This design was run with a modified .lib file in place of the original IHP SG13G2 PDK's. Gate delays, capacitances and power were changed (see the excerpt below), so these are not the results of the original IHP SG13G2. The PDK's .lef, .gds and wire RC files are unchanged.

**config.mk**
```make
export PLATFORM = ihp-sg13g2
export DESIGN_NAME = smsdac_seq
export DESIGN_NICKNAME = d
export VERILOG_FILES = /design/src/rtl/smsdac_seq.sv
export SDC_FILE = /design/constraint.sdc
export NUM_CORES = 1
export LEC_CHECK = 0
export ABC_CLOCK_PERIOD_IN_PS = 2200
export BUFFER_PORTS_ARGS = -buffer_cell sg13g2_buf_2
export CORE_UTILIZATION = 62
export DETAILED_ROUTE_END_ITERATION = 12
export LIB_FILES = /design/modified/sg13g2_stdcell_typ_1p20V_25C.lib
export PLACE_DENSITY = 0.85
export SETUP_SLACK_MARGIN = 0.15
export SYNTH_ARGS = -nofsm -noshare
export SYNTH_HDL_FRONTEND = slang
export SYNTH_SLANG_ARGS = --single-unit
```
**constraint.sdc**
```tcl
create_clock -name clk -period 2.2 [get_ports clk]
set_input_delay 0.22 -clock clk [delete_from_list [all_inputs] [get_ports clk]]
set_output_delay 0.22 -clock clk [all_outputs]
set_load 0.02 [all_outputs]
```
**src/rtl/smsdac_seq.sv**
```systemverilog
// rtl/smsdac_seq.sv - update-rate sequencer feeding a mismatch-shaping DAC core
// Sources: buffered stream, ramp, triangle or mute code, applied once per divider tick.
module smsdac_seq #(
  parameter int DIV_W = 8
) (
  input  logic             clk,
  input  logic             rst,
  input  logic             en,
  input  logic [1:0]       mode,
  input  logic [DIV_W-1:0] div,
  input  logic [7:0]       code_in,
  input  logic             code_valid,
  output logic             code_ready,
  output logic [7:0]       dac_code,
  output logic             dac_stb,
  output logic             underrun,
  output logic             running
);

  typedef enum logic {S_IDLE, S_RUN} state_t;

  localparam logic [1:0] M_STREAM = 2'b00;
  localparam logic [1:0] M_RAMP   = 2'b01;
  localparam logic [1:0] M_TRI    = 2'b10;
  localparam logic [1:0] M_MUTE   = 2'b11;

  state_t           state_q, state_d;
  logic [DIV_W-1:0] cnt_q, cnt_d;
  logic [7:0]       code_q, code_d;
  logic             stb_q, stb_d;
  logic             full_q, full_d;
  logic [7:0]       buf_q, buf_d;
  logic             urun_q, urun_d;
  logic             dir_q, dir_d;
  logic             last_tri_q, last_tri_d;

  logic tick;
  logic stream_tick;
  logic accept;
  logic dir_eff;

  assign tick        = (state_q == S_RUN) && (cnt_q == div);
  assign stream_tick = tick && (mode == M_STREAM);
  // Only a STREAM tick frees the slot; other modes must not overwrite a held sample.
  assign code_ready  = !full_q || stream_tick;
  assign accept      = code_valid && code_ready;
  assign dir_eff     = last_tri_q ? dir_q : 1'b1;

  always_comb begin
    state_d    = state_q;
    cnt_d      = '0;
    code_d     = code_q;
    stb_d      = tick;
    full_d     = full_q;
    buf_d      = buf_q;
    urun_d     = urun_q;
    dir_d      = dir_q;
    last_tri_d = last_tri_q;

    case (state_q)
      S_IDLE:  if (en) state_d = S_RUN;
      S_RUN:   if (!en) state_d = S_IDLE;
      default: state_d = S_IDLE;
    endcase

    if (state_q == S_RUN && en) begin
      cnt_d = tick ? '0 : cnt_q + DIV_W'(1);
    end

    if (state_q == S_IDLE) begin
      urun_d = 1'b0;
    end

    if (tick) begin
      last_tri_d = (mode == M_TRI);
      case (mode)
        M_STREAM: begin
          if (full_q) begin
            code_d = buf_q;
            full_d = 1'b0;
          end else begin
            urun_d = 1'b1;
          end
        end
        M_RAMP: code_d = code_q + 8'd1;
        M_TRI: begin
          if (dir_eff) begin
            if (code_q == 8'hFF) begin
              code_d = 8'hFE;
              dir_d  = 1'b0;
            end else begin
              code_d = code_q + 8'd1;
              dir_d  = 1'b1;
            end
          end else begin
            if (code_q == 8'h00) begin
              code_d = 8'h01;
              dir_d  = 1'b1;
            end else begin
              code_d = code_q - 8'd1;
              dir_d  = 1'b0;
            end
          end
        end
        M_MUTE:  code_d = 8'h80;
        default: code_d = code_q;
      endcase
    end

    if (accept) begin
      buf_d  = code_in;
      full_d = 1'b1;
    end
  end

  always_ff @(posedge clk) begin
    if (rst) begin
      state_q    <= S_IDLE;
      cnt_q      <= '0;
      code_q     <= 8'h80;
      stb_q      <= 1'b0;
      full_q     <= 1'b0;
      buf_q      <= 8'h00;
      urun_q     <= 1'b0;
      dir_q      <= 1'b1;
      last_tri_q <= 1'b0;
    end else begin
      state_q    <= state_d;
      cnt_q      <= cnt_d;
      code_q     <= code_d;
      stb_q      <= stb_d;
      full_q     <= full_d;
      buf_q      <= buf_d;
      urun_q     <= urun_d;
      dir_q      <= dir_d;
      last_tri_q <= last_tri_d;
    end
  end

  assign dac_code = code_q;
  assign dac_stb  = stb_q;
  assign underrun = urun_q;
  assign running  = (state_q == S_RUN);

endmodule

```
**ihp-sg13g2_excerpts/config.mk**
```make
# From ihp-sg13g2/config.mk (excerpt)
# The design's config.mk overrides what is set with ?=.
export DONT_USE_CELLS += \
sg13g2_lgcp_1 \
sg13g2_sighold \
sg13g2_slgcp_1 \
sg13g2_dfrbp_2
export IO_PLACER_V ?= Metal2
export IO_PLACER_H ?= Metal3
export MIN_ROUTING_LAYER    ?= Metal2
export MAX_ROUTING_LAYER    ?= Metal5
```
**ihp-sg13g2_excerpts/tech.lef**
```lef
# From ihp-sg13g2/lef/sg13g2_tech.lef (excerpt)
LAYER Metal2
  TYPE ROUTING ;
  DIRECTION VERTICAL ;
  PITCH 0.48 ;
  WIDTH 0.20 ;
END Metal2
LAYER Metal3
  TYPE ROUTING ;
  DIRECTION HORIZONTAL ;
  PITCH 0.42 ;
  WIDTH 0.20 ;
END Metal3
LAYER Metal4
  TYPE ROUTING ;
  DIRECTION VERTICAL ;
  PITCH 0.48 ;
  WIDTH 0.20 ;
END Metal4
LAYER Metal5
  TYPE ROUTING ;
  DIRECTION HORIZONTAL ;
  PITCH 0.42 ;
  WIDTH 0.20 ;
END Metal5
# From ihp-sg13g2/lef/sg13g2_stdcell.lef (excerpt)
SITE CoreSite
  CLASS CORE ;
  SIZE 0.48 BY 3.78 ;
END CoreSite
```
**ihp-sg13g2_excerpts/setRC.tcl**
```tcl
# From ihp-sg13g2/setRC.tcl (excerpt)
# Resistance in kohm and capacitance in pF, per um of wire. Final timing uses extracted values instead.
set_layer_rc -layer Metal2 -resistance 2.53519E-03 -capacitance 1.69121E-04
set_layer_rc -layer Metal3 -resistance 1.54329E-03 -capacitance 1.82832E-04
set_layer_rc -layer Metal4 -resistance 6.31424E-04 -capacitance 1.66454E-04
set_layer_rc -layer Metal5 -resistance 6.84051E-04 -capacitance 8.57431E-05
set_wire_rc -signal -resistance 2.07259E-03 -capacitance 1.73072E-04
set_wire_rc -clock -resistance 2.48603E-03 -capacitance 1.44812E-04
```
**ihp-sg13g2_excerpts/modified/cells.lib**
```liberty
/* Modified .lib (not the original IHP SG13G2 values) */
/* Excerpt of the modified library that the flow read. Cells: for some kinds of gate, the type with
   the most total area after synthesis of run 1. It also covers part of the worst setup path after
   synthesis of run 1. Some of that path's arcs have their delay table, with only the index points
   near the path's slews and loads. Of an arc's conditions, only those that set its delay on the
   path are kept. Further tables are examples, with their first few index points only. Other cells,
   attributes and tables are omitted. */
/* /design/modified/sg13g2_stdcell_typ_1p20V_25C.lib (modified) */
library (sg13g2_stdcell_typ_1p20V_25C) {
  delay_model : table_lookup;
  capacitive_load_unit (1,pf);
  leakage_power_unit : "1pW";
  time_unit : "1ns";
  voltage_unit : "1V";
  input_threshold_pct_fall : 50;
  input_threshold_pct_rise : 50;
  nom_voltage : 1.2;
  output_threshold_pct_fall : 50;
  output_threshold_pct_rise : 50;
  slew_lower_threshold_pct_fall : 20;
  slew_lower_threshold_pct_rise : 20;
  slew_upper_threshold_pct_fall : 80;
  slew_upper_threshold_pct_rise : 80;
  power_lut_template (POWER_7x7ds1) {
    variable_1 : input_transition_time;
    variable_2 : total_output_net_capacitance;
  }
  lu_table_template (TIMING_DELAY_7x7ds1) {
    variable_1 : input_net_transition;
    variable_2 : total_output_net_capacitance;
  }
  power_lut_template (passive_POWER_7x1ds1) {
    variable_1 : input_transition_time;
  }
  cell (sg13g2_a21oi_1) {
    area : 9.072;
    cell_leakage_power : 90.4368;
    pin (Y) {
      direction : "output";
      function : "!((A1*A2)+B1)";
      timing () {
        related_pin : "A1";
        timing_sense : negative_unate;
        timing_type : combinational;
        cell_fall (TIMING_DELAY_7x7ds1) {
          index_1 ("0.0186, 0.0966");
          index_2 ("0.001, 0.0234");
          values ( \
            "0.0422513, 0.143676", \
            "0.0734369, 0.188627" \
          );
        }
      }
      internal_power () {
        related_pin : "B1";
        rise_power (POWER_7x7ds1) {
          index_1 ("0.0186, 0.0966, 0.174");
          index_2 ("0.001, 0.0234, 0.039");
          values ( \
            "0.00224888, 0.00269757, 0.00265618", \
            "0.00218927, 0.00244801, 0.00249617", \
            "0.00234369, 0.00237125, 0.00243092" \
          );
        }
      }
    }
    pin (A1) {
      direction : "input";
      capacitance : 0.00310434;
      rise_capacitance : 0.0030755;
      fall_capacitance : 0.00313318;
    }
    pin (A2) {
      direction : "input";
      capacitance : 0.00314097;
      rise_capacitance : 0.00318869;
      fall_capacitance : 0.00309325;
    }
    pin (B1) {
      direction : "input";
      capacitance : 0.00296464;
      rise_capacitance : 0.00303726;
      fall_capacitance : 0.00289202;
    }
  }
  cell (sg13g2_a22oi_1) {
    area : 10.8486;
    pin (Y) {
      direction : "output";
      function : "!((A1*A2)+(B1*B2))";
      timing () {
        related_pin : "A1";
        timing_sense : negative_unate;
        timing_type : combinational;
        when : "(A2 * B1)";
        cell_rise (TIMING_DELAY_7x7ds1) {
          index_1 ("0.0966, 0.174, 0.3294");
          index_2 ("0.001, 0.0234, 0.039");
          values ( \
            "0.08777, 0.234176, 0.331079", \
            "0.105556, 0.26384, 0.36161", \
            "0.12794, 0.315924, 0.419947" \
          );
        }
      }
    }
    pin (A1) {
      direction : "input";
      capacitance : 0.00319672;
      rise_capacitance : 0.00317299;
      fall_capacitance : 0.00322045;
    }
    pin (A2) {
      direction : "input";
      capacitance : 0.00318856;
      rise_capacitance : 0.00324147;
      fall_capacitance : 0.00313566;
    }
    pin (B1) {
      direction : "input";
      capacitance : 0.00312901;
      rise_capacitance : 0.0032703;
      fall_capacitance : 0.00298772;
    }
    pin (B2) {
      direction : "input";
      capacitance : 0.00310585;
      rise_capacitance : 0.00317115;
      fall_capacitance : 0.00304056;
    }
  }
  cell (sg13g2_and4_1) {
    area : 14.5152;
    cell_leakage_power : 188.367;
    pin (X) {
      direction : "output";
      function : "(A*B*C*D)";
      timing () {
        related_pin : "B";
        timing_sense : positive_unate;
        timing_type : combinational;
        cell_rise (TIMING_DELAY_7x7ds1) {
          index_1 ("0.174, 0.3294, 0.6408");
          index_2 ("0.001, 0.0234");
          values ( \
            "0.223894, 0.329245", \
            "0.269188, 0.378198", \
            "0.33583, 0.452228" \
          );
        }
      }
    }
    pin (A) {
      direction : "input";
      capacitance : 0.00199061;
      rise_capacitance : 0.00197938;
      fall_capacitance : 0.00200184;
    }
    pin (B) {
      direction : "input";
      capacitance : 0.00209646;
      rise_capacitance : 0.00212542;
      fall_capacitance : 0.0020675;
    }
    pin (C) {
      direction : "input";
      capacitance : 0.0020926;
      rise_capacitance : 0.00212937;
      fall_capacitance : 0.00205582;
    }
    pin (D) {
      direction : "input";
      capacitance : 0.00209929;
      rise_capacitance : 0.00214399;
      fall_capacitance : 0.00205457;
    }
  }
  cell (sg13g2_buf_1) {
    area : 7.2576;
    cell_leakage_power : 69.4997;
    pin (X) {
      direction : "output";
      function : "A";
    }
    pin (A) {
      direction : "input";
      capacitance : 0.00269343;
      rise_capacitance : 0.00272835;
      fall_capacitance : 0.00265852;
    }
  }
  cell (sg13g2_buf_2) {
    area : 9.072;
    pin (X) {
      direction : "output";
      function : "A";
      timing () {
        related_pin : "A";
        timing_sense : positive_unate;
        timing_type : combinational;
        cell_rise (TIMING_DELAY_7x7ds1) {
          index_1 ("0.0186, 0.0966");
          index_2 ("0.001, 0.0468, 0.078");
          values ( \
            "0.0375658, 0.0845553, 0.113878", \
            "0.0626506, 0.110364, 0.139655" \
          );
        }
      }
    }
    pin (A) {
      direction : "input";
      capacitance : 0.00311692;
      rise_capacitance : 0.00316897;
      fall_capacitance : 0.00306487;
    }
  }
  cell (sg13g2_dfrbpq_1) {
    area : 48.9888;
    cell_leakage_power : 357.361;
    pin (Q) {
      direction : "output";
      function : "IQ";
      timing () {
        related_pin : "CLK";
        timing_sense : non_unate;
        timing_type : rising_edge;
        cell_rise (TIMING_DELAY_7x7ds1) {
          index_1 ("0.0186, 0.0966");
          index_2 ("0.0234, 0.039, 0.0648");
          values ( \
            "0.252574, 0.301954, 0.383886", \
            "0.29606, 0.345573, 0.427096" \
          );
        }
      }
    }
    pin (CLK) {
      direction : "input";
      capacitance : 0.0025758;
      rise_capacitance : 0.0027615;
      fall_capacitance : 0.00235916;
      internal_power () {
        rise_power (passive_POWER_7x1ds1) {
          index_1 ("0.0186, 0.0966");
          values ( \
            "0.0166807, 0.0160974" \
          );
        }
      }
    }
    pin (D) {
      direction : "input";
      capacitance : 0.00132025;
      rise_capacitance : 0.00131086;
      fall_capacitance : 0.00132964;
    }
    pin (RESET_B) {
      direction : "input";
      capacitance : 0.00473059;
      rise_capacitance : 0.00473983;
      fall_capacitance : 0.00472289;
    }
    ff (IQ,IQN) {
      clear : "RESET_B'";
      clocked_on : "CLK";
      next_state : "D";
    }
  }
  cell (sg13g2_inv_1) {
    area : 5.4432;
    cell_leakage_power : 58.593;
    pin (Y) {
      direction : "output";
      function : "!(A)";
      timing () {
        related_pin : "A";
        timing_sense : negative_unate;
        timing_type : combinational;
        cell_rise (TIMING_DELAY_7x7ds1) {
          index_1 ("0.0186, 0.0966");
          index_2 ("0.001, 0.0234");
          values ( \
            "0.0195365, 0.0806521", \
            "0.0378417, 0.12101" \
          );
        }
      }
    }
    pin (A) {
      direction : "input";
      capacitance : 0.00286745;
      rise_capacitance : 0.0029192;
      fall_capacitance : 0.00281571;
    }
  }
  cell (sg13g2_mux2_1) {
    area : 18.144;
    cell_leakage_power : 246.339;
    pin (X) {
      direction : "output";
      function : "(!S*A0)+(S*A1)";
      timing () {
        related_pin : "A0";
        timing_sense : positive_unate;
        timing_type : combinational;
        cell_rise (TIMING_DELAY_7x7ds1) {
          index_1 ("0.0186, 0.0966, 0.174");
          index_2 ("0.001, 0.0234, 0.039");
          values ( \
            "0.0660981, 0.125182, 0.16232", \
            "0.0958103, 0.155173, 0.192392", \
            "0.116029, 0.176139, 0.213477" \
          );
        }
      }
    }
    pin (A0) {
      direction : "input";
      capacitance : 0.00280836;
      rise_capacitance : 0.00285124;
      fall_capacitance : 0.00276546;
    }
    pin (A1) {
      direction : "input";
      capacitance : 0.00291346;
      rise_capacitance : 0.00295617;
      fall_capacitance : 0.00287074;
    }
    pin (S) {
      direction : "input";
      capacitance : 0.00510081;
      rise_capacitance : 0.00514756;
      fall_capacitance : 0.00505407;
    }
  }
  cell (sg13g2_nand3_1) {
    area : 9.072;
    cell_leakage_power : 83.6974;
    pin (Y) {
      direction : "output";
      function : "!(A*B*C)";
      timing () {
        related_pin : "A";
        timing_sense : negative_unate;
        timing_type : combinational;
        cell_rise (TIMING_DELAY_7x7ds1) {
          index_1 ("0.0186, 0.0966");
          index_2 ("0.001, 0.0234, 0.039");
          values ( \
            "0.0171645, 0.0598894, 0.0888594", \
            "0.0330271, 0.0886866, 0.118588" \
          );
        }
      }
    }
    pin (A) {
      direction : "input";
      capacitance : 0.00273578;
      rise_capacitance : 0.00276995;
      fall_capacitance : 0.00270161;
    }
    pin (B) {
      direction : "input";
      capacitance : 0.00285902;
      rise_capacitance : 0.00295916;
      fall_capacitance : 0.00275887;
    }
    pin (C) {
      direction : "input";
      capacitance : 0.00283021;
      rise_capacitance : 0.00294524;
      fall_capacitance : 0.00271519;
    }
  }
  cell (sg13g2_nor2_1) {
    area : 7.2576;
    cell_leakage_power : 59.7049;
    pin (Y) {
      direction : "output";
      function : "!(A+B)";
    }
    pin (A) {
      direction : "input";
      capacitance : 0.00364882;
      rise_capacitance : 0.00361462;
      fall_capacitance : 0.00368302;
    }
    pin (B) {
      direction : "input";
      capacitance : 0.00350287;
      rise_capacitance : 0.00359132;
      fall_capacitance : 0.00341441;
    }
  }
  cell (sg13g2_nor3_1) {
    area : 9.072;
    pin (Y) {
      direction : "output";
      function : "!(A+B+C)";
      timing () {
        related_pin : "B";
        timing_sense : negative_unate;
        timing_type : combinational;
        cell_rise (TIMING_DELAY_7x7ds1) {
          index_1 ("0.0186, 0.0966");
          index_2 ("0.001, 0.0234");
          values ( \
            "0.0748952, 0.283673", \
            "0.101307, 0.313839" \
          );
        }
      }
    }
    pin (A) {
      direction : "input";
      capacitance : 0.00361318;
      rise_capacitance : 0.00356416;
      fall_capacitance : 0.00366218;
    }
    pin (B) {
      direction : "input";
      capacitance : 0.00362671;
      rise_capacitance : 0.00361518;
      fall_capacitance : 0.00363826;
    }
    pin (C) {
      direction : "input";
      capacitance : 0.00347851;
      rise_capacitance : 0.00357142;
      fall_capacitance : 0.00338561;
    }
  }
  cell (sg13g2_o21ai_1) {
    area : 9.072;
    cell_leakage_power : 119.042;
    pin (Y) {
      direction : "output";
      function : "!((A1+A2)*B1)";
      timing () {
        related_pin : "A1";
        timing_sense : negative_unate;
        timing_type : combinational;
        cell_rise (TIMING_DELAY_7x7ds1) {
          index_1 ("0.0186, 0.0966, 0.174");
          index_2 ("0.001, 0.0234, 0.039");
          values ( \
            "0.0461206, 0.154303, 0.228379", \
            "0.0657903, 0.176662, 0.250934", \
            "0.07858, 0.195798, 0.270341" \
          );
        }
      }
    }
    pin (A1) {
      direction : "input";
      capacitance : 0.00306811;
      rise_capacitance : 0.0031524;
      fall_capacitance : 0.00298382;
    }
    pin (A2) {
      direction : "input";
      capacitance : 0.00303995;
      rise_capacitance : 0.00321006;
      fall_capacitance : 0.00286983;
    }
    pin (B1) {
      direction : "input";
      capacitance : 0.00292076;
      rise_capacitance : 0.00300265;
      fall_capacitance : 0.00283887;
    }
  }
  cell (sg13g2_or4_1) {
    area : 14.5152;
    cell_leakage_power : 84.3941;
    pin (X) {
      direction : "output";
      function : "(A+B+C+D)";
      timing () {
        related_pin : "A";
        timing_sense : positive_unate;
        timing_type : combinational;
        cell_rise (TIMING_DELAY_7x7ds1) {
          index_1 ("0.0186, 0.0966");
          index_2 ("0.001, 0.0234, 0.039");
          values ( \
            "0.0425565, 0.0864303, 0.114267", \
            "0.0696969, 0.113474, 0.14132" \
          );
        }
      }
    }
    pin (A) {
      direction : "input";
      capacitance : 0.00287251;
      rise_capacitance : 0.00288713;
      fall_capacitance : 0.00285789;
    }
    pin (B) {
      direction : "input";
      capacitance : 0.00277184;
      rise_capacitance : 0.0028108;
      fall_capacitance : 0.00273289;
    }
    pin (C) {
      direction : "input";
      capacitance : 0.00273547;
      rise_capacitance : 0.00279206;
      fall_capacitance : 0.0026789;
    }
    pin (D) {
      direction : "input";
      capacitance : 0.00264434;
      rise_capacitance : 0.00276009;
      fall_capacitance : 0.00252859;
    }
  }
  cell (sg13g2_tiehi) {
    area : 7.2576;
    cell_leakage_power : 33.0977;
    pin (L_HI) {
      direction : "output";
      function : "1";
    }
  }
  cell (sg13g2_xnor2_1) {
    area : 14.5152;
    cell_leakage_power : 218.139;
    pin (Y) {
      direction : "output";
      function : "!(A^B)";
      timing () {
        related_pin : "A";
        timing_sense : non_unate;
        timing_type : combinational;
        cell_rise (TIMING_DELAY_7x7ds1) {
          index_1 ("0.0186, 0.0966, 0.174");
          index_2 ("0.001, 0.0234, 0.039");
          values ( \
            "0.056028, 0.192007, 0.284637", \
            "0.0843959, 0.22514, 0.318145", \
            "0.102019, 0.253758, 0.347566" \
          );
        }
      }
      internal_power () {
        related_pin : "B";
        rise_power (POWER_7x7ds1) {
          index_1 ("0.0186, 0.0966, 0.174");
          index_2 ("0.001, 0.0234");
          values ( \
            "0.0107388, 0.0106942", \
            "0.0102836, 0.0104964", \
            "0.0102911, 0.0105152" \
          );
        }
      }
    }
    pin (A) {
      direction : "input";
      capacitance : 0.00505961;
      rise_capacitance : 0.00508948;
      fall_capacitance : 0.00502974;
    }
    pin (B) {
      direction : "input";
      capacitance : 0.00457948;
      rise_capacitance : 0.00459865;
      fall_capacitance : 0.00456031;
    }
  }
}
```
The following results are with the modified .lib, not the original.
# Word-level counts from Yosys, hierarchy flattened
# Index checks and enable logic that the tools add are counted.
[word_totals]
reg_bits = 30
input_bits = 22
output_inout_bits = 12
elab_cells = 50
[classes]
add_sub_neg = 3
eq_ne = 6
n_mux = 17
bitwise_logic = 1
reduce_logical = 14
[ops]
columns = ["operator", "count"]
rows = [
  ["$mux 8", 4],
  ["$pmux 8 s4", 1],
  ["$add 8x1->8 const B", 2],
  ["$mux 1", 12],
  ["$eq 8x8->1", 1],
  ["$eq 8x8->1 const B", 1],
  ["$logic_not 8->1", 1],
  ["$sub 8x1->8 const B", 1],
  ["$reduce_and 2->1", 3],
  ["$eq 2x2->1 const B", 2],
  ["$logic_and 1x1->1", 4],
  ["$reduce_bool 2->1", 2],
  ["$reduce_or 3->1", 1],
  ["$eq 2x1->1 const B", 1],
  ["$logic_not 2->1", 1],
  ["$ne 2x2->1 const B", 1],
  ["$logic_not 1->1", 1],
  ["$logic_or 1x1->1", 1],
  ["$not 1->1", 1],
]

# Longest topological paths before layout
# Gate-level depths: netlist of run 1.
[depth]
depth_word = 7
depth_mapped = 7
mapped_depth_nobuf = 5

# Least setup slack after synthesis of run 1
# Ideal clock, no wire load.
[synth_timing]
kind = "register -> register"
from = "reg code_q[1] (netlist: dac_code[1])"
to = "reg code_q[3] (netlist: dac_code[3])"
setup_time_ns = 0.149
arrival_time_ns = 1.046
t_required_ns = 2.051
slack_ns = 1.004
path_stages_with_launch = 7
path_buffers = 1
period_less_slack_ns = 1.196
cell_sequence = "dfrbpq_1 and4_1 buf_2 a21oi_1 a22oi_1 a221oi_1 nor3_1"
[synth_between]
elab_chain_len = 4
word_cells_on_any_way = 8
cone_classes = "2 x add/sub; 1 x eq/ne; 4 x mux; 1 x reduce/logical"
[synth_lines]
columns = ["item", "line", "rtl"]
rows = [
  ["start, declared", "29", "logic [7:0] code_q, code_d;"],
  ["start signal, assigned", "130", "code_q <= code_d;"],
  ["$sub 8x1->8, or another cell as far along", "100", "code_d = code_q - 8'd1;"],
  ["$mux 8, on equally long branches", "96, 88", ""],
  ["$mux 8", "87", "if (dir_eff) begin"],
  ["$pmux 8 s4 (*)", "76", "case (mode)"],
]
# Every way passes the cells marked *; elsewhere a longest branch is shown, timed or not.
# A chain may end at the register's enable or synchronous reset.

# Final worst setup path of run 1
[layout_timing]
from = "reg code_q[3] (netlist: dac_code[3])"
to = "reg code_q[3] (netlist: dac_code[3])"
# Same word-level chain as after synthesis.

# Cells and area after synthesis of run 1, for the excerpt's cell types
[synth_cell_usage]
columns = ["cell_type", "count", "area_um2"]
rows = [
  ["dfrbpq_1", 30, 1469.7],
  ["a21oi_1", 22, 199.6],
  ["xnor2_1", 13, 188.7],
  ["nor2_1", 25, 181.4],
  ["nand3_1", 19, 172.4],
  ["o21ai_1", 18, 163.3],
  ["buf_1", 9, 65.3],
  ["nor3_1", 7, 63.5],
  ["or4_1", 4, 58.1],
  ["inv_1", 10, 54.4],
  ["mux2_1", 3, 54.4],
  ["a22oi_1", 4, 43.4],
  ["and4_1", 2, 29.0],
  ["buf_2", 2, 18.1],
  ["tiehi", 1, 7.3],
  ["types not in the excerpt (17)", 66, 765.7],
  ["total", 235, 3534.3],
]

# Slew, load and delay along the worst setup path after synthesis of run 1
# Ideal clock, no wire load.
[synth_launch]
kind = "register -> register"
launch_clock_arrival_ns = 0.0000
[synth_path_arcs]
columns = ["cell_type", "arc", "edge_in_out", "input_transition_ns", "fanout", "load_cap_pF", "arc_delay_ns", "out_arrival_ns"]
rows = [
  ["dfrbpq_1", "CLK->Q", "rise->rise", 0.0000, 10, 0.0480, 0.3203, 0.3203],
  ["and4_1", "B->X", "rise->rise", 0.2301, 1, 0.0032, 0.2506, 0.5709],
  ["buf_2", "A->X", "rise->rise", 0.0549, 7, 0.0226, 0.0715, 0.6424],
  ["a21oi_1", "A1->Y", "rise->fall", 0.0388, 4, 0.0122, 0.1026, 0.7450],
  ["a22oi_1", "A1->Y", "fall->rise", 0.0988, 1, 0.0031, 0.1023, 0.8473],
  ["a221oi_1", "A2->Y", "rise->fall", 0.0720, 1, 0.0036, 0.0964, 0.9437],
  ["nor3_1", "B->Y", "fall->rise", 0.0920, 1, 0.0013, 0.1027, 1.0464],
]
[synth_path_end]
arrival_time_ns = 1.0464
t_required_ns = 2.0506
slack_ns = 1.0042

The following results are with the modified .lib, not the original.
==> impl_metrics.py, run 1 <==
metrics = {
    "flow_run": {
        "drv_cap": 0,
    },
    "drt": {
        "firstDrtPassIters": 4,
        "drt-initial-drc-count": 183,
        "drt-wirelength-per-cell_um": 21.5,
        "final_antenna_net_count": 0,
        "via_per_inst": 5.95,
        "vias": 1849,
        "drc": 0,
        "wirelength_mm": 6.67,
    },
    "finish": {
        "drive_above_1_share_pct": 17.4,
        "diodes": 0,
        "regArea_um2": 1470,
        "multi_input_area_um2": 1920,
        "fillers": 249,
        "utilization_pct": 78.2,
        "syn_to_final_growth_pct": 19.0,
        "finalInstanceArea_um2": 4210,
        "finalNetCount": 333,
    },
    "global_route": {
        "use_metal3_pct": 12.2,
        "use_metal4_pct": 0,
        "grtUsageTotal_pct": 8.03,
        "grt_pass1_vias": 1864,
        "grt_pass1_wl_mm": 11.0,
        "grt_max_degree": 9,
        "grt_overflow": 0,
        "grt.busiest_layer": "Metal2",
        "grt_antenna_before_repair": 0,
        "grtUsagemetal2_pct": 21.1,
    },
    "sta": {
        "relSlewSlack_pct": 85.4,
        "clock_skew_ns": 0.00343,
        "setup_viol": 0,
        "tightest_slew_ns": 0.366,
        "timing.fmax_mhz": 714,
        "hold_viol": 0,
        "finalSetupTns_ns": 0,
        "fin_hold_ws_ns": 0.193,
        "slew_violations": 0,
        "period_needed_ns": 1.40,
        "drv_fanout": 0,
        "rsz0062_at_grt": "false",
        "period_share_pct": 63.6,
    },
    "worst_setup_path": {
        "path_buf_inv": 0,
        "critical_path.endpoint_type": "register",
        "worstPathRequired_ns": 2.18,
        "crit_type": "reg -> reg",
        "crit_path_cell_trace": "and4_1 > a21oi_1 > a22oi_1 > a221oi_1 > nor3_1",
        "cpPeakStageDelay_ns": 0.38,
        "slowest_stage": "and4_1",
        "arrival_ns": 1.38,
        "start_kind": "register",
        "crit_family": "simple AND/OR/NAND/NOR gates",
        "cp_max_fo": 7,
    },
    "clocking": {
        "cts-buffers-inserted": 9,
        "cts.clk_slew.worst_paths_ns": 0.02,
        "cts_tree": "built",
        "cts_hold_buf": 0,
        "cts_setup_buffers": 0,
        "cts.path.max_buffers": 2,
        "cts.sink_count": 30,
        "cts_resized": 0,
        "h-tree-depth": 3,
        "root_buffer": "buf_4",
        "clkLatencyLatePin_ns": 0.14,
    },
    "synthesis": {
        "ys_warn_count": 1,
        "synthCells": 235,
        "synth_cell_type_count": 32,
        "ys_ff_latch": 30,
        "synth_area_um2": 3530,
        "avgSynthCellArea_um2": 15.0,
        "ys_seq_area_share_pct": 41.6,
    },
    "floorplanning": {
        "std_cell_rows": 19,
        "start_util_pct": 65.7,
        "n_tap_cell": 0,
        "core_area_um2": 5380,
        "io_pins": 34,
        "die_w_um": 111,
        "die-area_um2": 12200,
        "die_y_um": 111,
    },
    "placement": {
        "dpl.hpwl_mm": 5.17,
        "port_buffers": 33,
        "postPlaceCellArea_um2": 4060,
        "finalWeightedCongestion": 0.482,
    },
    "pwr": {
        "finalPower_mw": 1.55,
        "peakVddDrop_v": 0.00535,
        "leakage_nw": 62.6,
        "power_density_nw_per_um2": 369,
    },
    "min_path": {
        "hp-class": "in -> reg",
    },
    "outcome": {
        "status": "finished, final reports clean",
    },
}
## cells by family (layout without fill, tap and decap cells)
kind of cell,count (synthesis),in the layout,share of synthesized area (%)
AO/OA/AOI/OAI,63,63,19.1
multiplexers,3,3,1.54
AND/OR/NAND/NOR,98,98,25.9
buffers and inverters,21,68,3.90
XOR/XNOR,19,19,7.80
other,1,30,0.205
flip-flops,30,30,41.6
## worst paths after layout
kind / slack [ns] / depth (start not counted) / endpoint / start
min reg2reg: 0.32 / 2 / underrun$_SDFF_PP0_ / underrun$_SDFF_PP0_
min: 0.19 / 2 / running$_SDFF_PP0_ / rst
max: 0.80 / 5 / dac_code[3]$_SDFFE_PP0P_ / dac_code[3]$_SDFFE_PP0P_
max reg2reg: 0.80 / 5 / dac_code[3]$_SDFFE_PP0P_ / dac_code[3]$_SDFFE_PP0P_
## flip-flops by register name, indices dropped and copies added, names as in the netlist
signal / flops
dac_stb: 1
cnt_q: 8
running: 1
last_tri_q: 1
full_q: 1
dir_q: 1
dac_code: 8
underrun: 1
buf_q: 8
## where the power goes
part	internal, mW	switching, mW
combinational	0.0319	0.0420
sequential	1.13	0.00500
clock	0.215	0.133
## cell usage in the layout (no fill, tap or decap), drive strengths merged
cell    netlist  final
a21o          4      4
xor2          6      6
nor3          8      8
a21oi        30     30
tiehi         1     30
nand4         6      6
and2          1      1
nor2         25     25
nor4          3      3
nand2b        5      5
buf          11     58
or4           4      4
a221oi        7      7
o21ai        18     18
nor2b         6      6
inv          10     10
and4          2      2
or3           4      4
nand3b        1      1
a22oi         4      4
mux2          3      3
nand3        19     19
dfrbpq       30     30
xnor2        13     13
or2           3      3
nand2        11     11
## layer usage
metal   vias to the layer above  share of wire, %  routed length [um]
Metal5                        -              0.19                  13
Metal4                        2               2.4                 161
Metal3                       35                45                2970
Metal2                      826                53                3520
Metal1                      986                 -                   -
## through the flow
| step | setup slack, ns | std cells |
|---|---|---|
| floorplan | 1.00 | 264 |
| global placement | 0.803 | 300 |
| detailed placement | 0.828 | 300 |
| CTS | 0.818 | 311 |
| global route | 0.698 | 311 |
| finish | 0.800 | 311 |
## cell usage after synthesis
| master | n | area, um^2 |
|---|---|---|
| a21o_1 | 4 | 50.8 |
| a21oi_1 | 22 | 200 |
| a21oi_2 | 8 | 116 |
| a221oi_1 | 7 | 102 |
| a22oi_1 | 4 | 43.4 |
| and2_1 | 1 | 9.07 |
| and4_1 | 2 | 29.0 |
| buf_1 | 9 | 65.3 |
| buf_2 | 2 | 18.1 |
| dfrbpq_1 | 30 | 1470 |
| inv_1 | 10 | 54.4 |
| mux2_1 | 3 | 54.4 |
| nand2_1 | 11 | 79.8 |
| nand2b_1 | 5 | 45.4 |
| nand3_1 | 19 | 172 |
| nand3b_1 | 1 | 12.7 |
| nand4_1 | 6 | 65.3 |
| nor2_1 | 25 | 181 |
| nor2b_1 | 5 | 45.4 |
| nor2b_2 | 1 | 12.7 |
| nor3_1 | 7 | 63.5 |
| nor3_2 | 1 | 16.3 |
| nor4_1 | 2 | 21.8 |
| nor4_2 | 1 | 21.8 |
| o21ai_1 | 18 | 163 |
| or2_1 | 3 | 27.2 |
| or3_1 | 3 | 38.1 |
| or3_2 | 1 | 14.5 |
| or4_1 | 4 | 58.1 |
| tiehi | 1 | 7.26 |
| xnor2_1 | 13 | 189 |
| xor2_1 | 6 | 87.1 |
## layout make-up
| type | instances | share of cell area (%) |
|---|---|---|
| multi-input cells | 183 | 45.6 |
| flip-flops and latches | 30 | 34.9 |
| repair buffers | 47 | 9.53 |
| tie cells | 30 | 5.17 |
| clock buffers | 11 | 3.45 |
| inverters | 10 | 1.29 |
No activity file was read; power rests on OpenSTA's default activity.
==> inputs of run 2 (changes only) <==
Settings changed: ABC_CLOCK_PERIOD_IN_PS 2200 to 1300, CORE_UTILIZATION 62 to 57, PLACE_DENSITY 0.85 to 0.79.
Clock period 2.2 ns to 1.3 ns, I/O delays scaled along.
The following results are with the modified .lib, not the original.
==> run 2 against run 1 <==
  * Clock power rose by 89%
  * Core utilization decreased by 1.9 points
  * Maximum frequency is 26% higher
  * Wire length up 15%
  * Flip-flop and latch count unchanged
  * Critical endpoint is now dac_code[4]$_SDFFE_PP0P_
  * Largest cell class unchanged
  * Largest power group unchanged
==> impl_metrics.py, run 2 (synthesis gave the netlist of run 1 again) <==
metrics = {
    "outcome": {
        "status": "finished, final reports clean",
    },
    "global_route": {
        "grt_max_degree": 9,
        "grt_pass1_wl_mm": 11.6,
        "grt_pass1_vias": 1955,
        "grt_antenna_before_repair": 0,
        "grtUsageTotal_pct": 8.28,
        "grt_overflow": 0,
    },
    "clocking": {
        "cts.clk_slew.worst_paths_ns": 0.03,
        "h-tree-depth": 3,
        "cts.path.max_buffers": 2,
        "cts_tree": "built",
        "clkLatencyLatePin_ns": 0.15,
        "root_buffer": "buf_4",
        "cts_hold_buf": 0,
        "cts-buffers-inserted": 9,
        "cts.sink_count": 30,
    },
    "worst_setup_path": {
        "cpPeakStageDelay_ns": 0.26,
        "arrival_ns": 1.09,
        "r2r_slack_ns": 0.19,
        "start_kind": "register",
        "crit_path_cell_trace": "and4_2 > xnor2_1 > a21oi_1 > a21oi_1 > a221oi_1",
        "critical_path.endpoint_type": "register",
        "cp_max_fo": 4,
        "crit_type": "reg -> reg",
        "cpMostUsedCell": "a21oi_1",
        "slowest_stage": "and4_2",
        "worstPathRequired_ns": 1.29,
    },
    "placement": {
        "port_buffers": 33,
        "placed_cells": 308,
        "postPlaceCellArea_um2": 4130,
        "dpl.hpwl_mm": 5.57,
        "finalWeightedCongestion": 0.479,
    },
    "finish": {
        "finalInstanceArea_um2": 4510,
        "final_common_cell": "buf_1",
        "final_cells": 344,
        "diodes": 0,
        "final_cell_mix": "41 x buf_1, 39 x buf_2, 30 x tiehi, 25 x nor2_1, 21 x a21oi_1",
        "multi_input_area_um2": 1940,
        "syn_to_final_growth_pct": 27.7,
        "regArea_um2": 1490,
        "finalNetCount": 362,
        "fillers": 293,
        "drive_above_1_share_pct": 23.0,
    },
    "drt": {
        "wirelength_mm": 7.68,
        "vias": 2013,
        "wl_metal2_mm": 4.16,
        "drt-initial-drc-count": 204,
        "wl_metal3_mm": 3.34,
        "drc": 0,
        "final_antenna_net_count": 0,
        "drt-wirelength-per-cell_um": 22.3,
        "via_per_inst": 5.85,
        "firstDrtPassIters": 4,
        "route.metal4.wl_um": 169,
    },
    "sta": {
        "drv_fanout": 0,
        "clock_skew_ns": 0.00449,
        "fin_hold_ws_ns": 0.100,
        "rsz0062_at_grt": "true",
        "timing.fmax_mhz": 903,
        "hold_viol": 0,
        "period_share_pct": 85.2,
        "finalSetupTns_ns": 0,
        "tightest_slew_ns": 0.342,
        "period_needed_ns": 1.11,
        "relSlewSlack_pct": 86.3,
        "slew_violations": 0,
        "setup_viol": 0,
    },
    "floorplanning": {
        "die-area_um2": 12900,
        "core_area_um2": 5910,
        "die_w_um": 114,
        "io_pins": 34,
        "die_y_um": 114,
        "n_tap_cell": 0,
        "start_util_pct": 59.8,
        "std_cell_rows": 20,
    },
    "pwr": {
        "peakVddDrop_v": 0.00653,
        "power_density_nw_per_um2": 599,
        "leakage_nw": 71.4,
    },
    "flow_run": {
        "drv_cap": 0,
    },
    "min_path": {
        "hp-class": "in -> reg",
    },
}
run 2: worst paths after layout:
check / start / endpoint / cells past startpoint
worst max-delay path: dac_code[0]$_SDFFE_PP0P_ / dac_code[4]$_SDFFE_PP0P_ / 5
worst min register to register: buf_q[7]$_SDFFE_PP0P_ / buf_q[7]$_SDFFE_PP0P_ / 2
worst max register to register: dac_code[0]$_SDFFE_PP0P_ / dac_code[4]$_SDFFE_PP0P_ / 5
worst min-delay path: rst / running$_SDFF_PP0_ / 2
run 2: worst max-delay path: cells and delay by family (launching register included):
kind / cells / cell delay, ns
xor gates and xnor gates: 1 / 0.12
DFF: 1 / 0.22
AOI/OAI and AO/OA: 3 / 0.35
and+or+nand+nor: 1 / 0.26
run 2: power breakdown:
group / switching, mW / internal [mW] / total, mW
sequential: 0.00831 / 1.91 / 1.92
clock: 0.246 / 0.410 / 0.656
combinational: 0.0732 / 0.0575 / 0.131
run 2: repair_timing:
| action | in CTS | in global routing |
|---|---|---|
| pin swaps | 2 | 10 |
| setup buffers | 2 | 19 |
| resized for setup | 0 | 14 |
| endpoints found under the setup margin | 16 | 21 |
run 2: routing by layer:
metal | vias to the layer above | global-route usage, % | part of all wire (%)
Metal3 | 51 | 12.6 | 44
Metal1 | 1047 | - | -
Metal2 | 915 | 21.6 | 54
Metal4 | 0 | 0 | 2.2
Metal5 | - | 0 | 0
run 2: final cells by class:
cell class / instances / area share (%)
inverters: 10 / 1.21
tie cells: 30 / 4.82
clock buffers: 15 / 3.86
repair buffers: 76 / 14.1
multi-input cells: 183 / 42.9
flip-flops and latches: 30 / 33.1
run 2: per-stage QoR:
stage | total power, mW | util (%) | worst slack [ns]
2_1_floorplan | 2.00 | - | 0.197
3_3_place_gp | 2.05 | 69.8 | 0.168
3_5_place_dp | 2.05 | 69.8 | 0.112
4_1_cts | 2.71 | 73.3 | 0.157
5_1_grt | 2.77 | 76.3 | 0.119
6_report | 2.71 | 76.3 | 0.193
==> inputs of run 3 (changes only) <==
Settings changed: REMOVE_ABC_BUFFERS set to 1.
The following results are with the modified .lib, not the original.
==> run 3 against run 2 <==
  * Worst hold slack gained 0.030 ns
  * Maximum frequency fell by 0.97%
  * Total power fell by 2.3%
  * Flip-flop and latch count did not move
  * Sequential share of layout area decreased by 0.19 points
  * Wire length decreased by 5.6%
  * Sequential power about the same
  * Critical endpoint unchanged
  * Highest routed layer unchanged
==> impl_metrics.py, run 3 (synthesis gave the netlist of run 1 again) <==
metrics = {
    "outcome": {
        "status": "finished, final reports clean",
    },
    "floorplanning": {
        "die-area_um2": 12900,
        "n_tap_cell": 0,
        "io_pins": 34,
        "std_cell_rows": 20,
        "die_w_um": 114,
        "core_area_um2": 5910,
        "start_util_pct": 59.8,
        "die_y_um": 114,
    },
    "worst_setup_path": {
        "crit_path_cell_trace": "and4_1 > buf_2 > xnor2_1 > a21oi_1 > a21oi_1 > a221oi_1",
        "arrival_ns": 1.10,
        "cpMostUsedCell": "a21oi_1",
        "crit_type": "reg -> reg",
        "cpPeakStageDelay_ns": 0.24,
        "worstPathRequired_ns": 1.29,
        "r2r_slack_ns": 0.18,
        "r2r_start": "dac_code[3]$_SDFFE_PP0P_",
        "slowest_stage": "and4_1",
        "critical_path.endpoint_type": "register",
        "start_kind": "register",
        "crit_family": "compound AO/OA/AOI/OAI gates",
        "cp_max_fo": 5,
        "path_buf_inv": 1,
        "r2r_cells": 6,
        "r2r_end": "dac_code[4]$_SDFFE_PP0P_",
    },
    "drt": {
        "drc": 0,
        "firstDrtPassIters": 4,
        "drt-wirelength-per-cell_um": 21.1,
        "top_layer": "Metal4",
        "wl_metal3_mm": 3.22,
        "drt-initial-drc-count": 104,
        "wl_metal2_mm": 3.63,
        "via_per_inst": 5.92,
        "route.metal4.wl_um": 393,
        "vias": 2038,
        "wirelength_mm": 7.24,
        "final_antenna_net_count": 0,
    },
    "min_path": {
        "whs_endpoint": "buf_q[3]$_SDFFE_PP0P_",
        "hp-class": "in -> reg",
        "worstHoldStart": "rst",
        "whs_path_depth": 2,
    },
    "pwr": {
        "leakage_nw": 71.9,
        "power_density_nw_per_um2": 583,
        "peakVddDrop_v": 0.0106,
    },
    "sta": {
        "relSlewSlack_pct": 86.4,
        "hold_viol": 0,
        "period_share_pct": 86.0,
        "finalSetupTns_ns": 0,
        "clock_skew_ns": 0.00428,
        "slew_violations": 0,
        "drv_fanout": 0,
        "timing.fmax_mhz": 894,
        "period_needed_ns": 1.12,
        "setup_viol": 0,
        "rsz0062_at_grt": "true",
        "tightest_slew_ns": 0.342,
    },
    "clocking": {
        "cts-buffers-inserted": 9,
        "root_buffer": "buf_4",
        "cts_tree": "built",
        "cts.path.max_buffers": 2,
        "h-tree-depth": 3,
        "cts.sink_count": 30,
        "cts.clk_slew.worst_paths_ns": 0.03,
        "clkLatencyLatePin_ns": 0.15,
    },
    "global_route": {
        "grt_max_degree": 9,
        "grt_pass1_vias": 2010,
        "grtUsageTotal_pct": 8.17,
        "grt_overflow": 0,
        "grt_pass1_wl_mm": 11.5,
        "grt_antenna_before_repair": 0,
    },
    "finish": {
        "finalInstanceArea_um2": 4530,
        "fillers": 283,
        "syn_to_final_growth_pct": 28.3,
        "final_common_cell": "buf_2",
        "diodes": 0,
        "finalNetCount": 366,
        "final_cell_mix": "42 x buf_2, 38 x buf_1, 30 x tiehi, 25 x nor2_1, 21 x a21oi_1",
        "drive_above_1_share_pct": 23.5,
    },
    "placement": {
        "postPlaceCellArea_um2": 4150,
        "finalWeightedCongestion": 0.474,
        "port_buffers": 33,
        "dpl.hpwl_mm": 5.33,
    },
    "flow_run": {
        "drv_cap": 0,
    },
}
run 3: repair_timing:
action,CTS,global route
endpoints found under the setup margin,6,17
gates resized for setup,2,20
hold buffers,0,0
pin swaps,3,14
cloned,0,0
setup buffers,4,17
run 3: worst max-delay path by stage:
stage                              from                        to  cells past startpoint
2_1_floorplan  dac_code[1]$_SDFFE_PP0P_  dac_code[3]$_SDFFE_PP0P_                      5
5_1_grt        dac_code[6]$_SDFFE_PP0P_  dac_code[6]$_SDFFE_PP0P_                      7
3_3_place_gp        cnt_q[4]$_SDFF_PP0_  dac_code[1]$_SDFFE_PP0P_                      6
4_1_cts             cnt_q[4]$_SDFF_PP0_                code_ready                      7
3_5_place_dp   dac_code[1]$_SDFFE_PP0P_  dac_code[4]$_SDFFE_PP0P_                      6
6_report       dac_code[3]$_SDFFE_PP0P_  dac_code[4]$_SDFFE_PP0P_                      6
run 3: area by class of cell:
| class | count | area (um^2) | share of cell area [%] |
|---|---|---|---|
| tie cells | 30 | 218 | 4.80 |
| multi-input cells | 183 | 1950 | 42.9 |
| flip-flops and latches | 30 | 1490 | 32.9 |
| clock buffers | 11 | 145 | 3.20 |
| inverters | 10 | 54.4 | 1.20 |
| repair buffers | 80 | 680 | 15.0 |
run 3: report_power, final:
part	switching, mW	internal, mW	total (mW)
clock	0.230	0.363	0.593
sequential	0.00738	1.91	1.92
combinational	0.0727	0.0582	0.131
run 3: layer usage:
metal / global-route usage [%] / vias to the layer above
Metal4: 0.150 / 0
Metal3: 12.8 / 82
Metal1: - / 1052
Metal5: 0 / -
Metal2: 20.7 / 904
run 3: metrics by stage:
stage                     std cells  hold WS (ns)  util, %  total power [mW]  setup WS [ns]
after floorplan                 253         0.186        -              1.99         0.0334
after global placement          312         0.283     70.2              2.05          0.116
after detailed placement        312         0.286     70.2              2.05          0.112
after CTS                       327         0.130     73.3              2.65          0.142
after global routing            344         0.123     76.7              2.72          0.110
final                           344         0.130     76.7              2.64          0.182
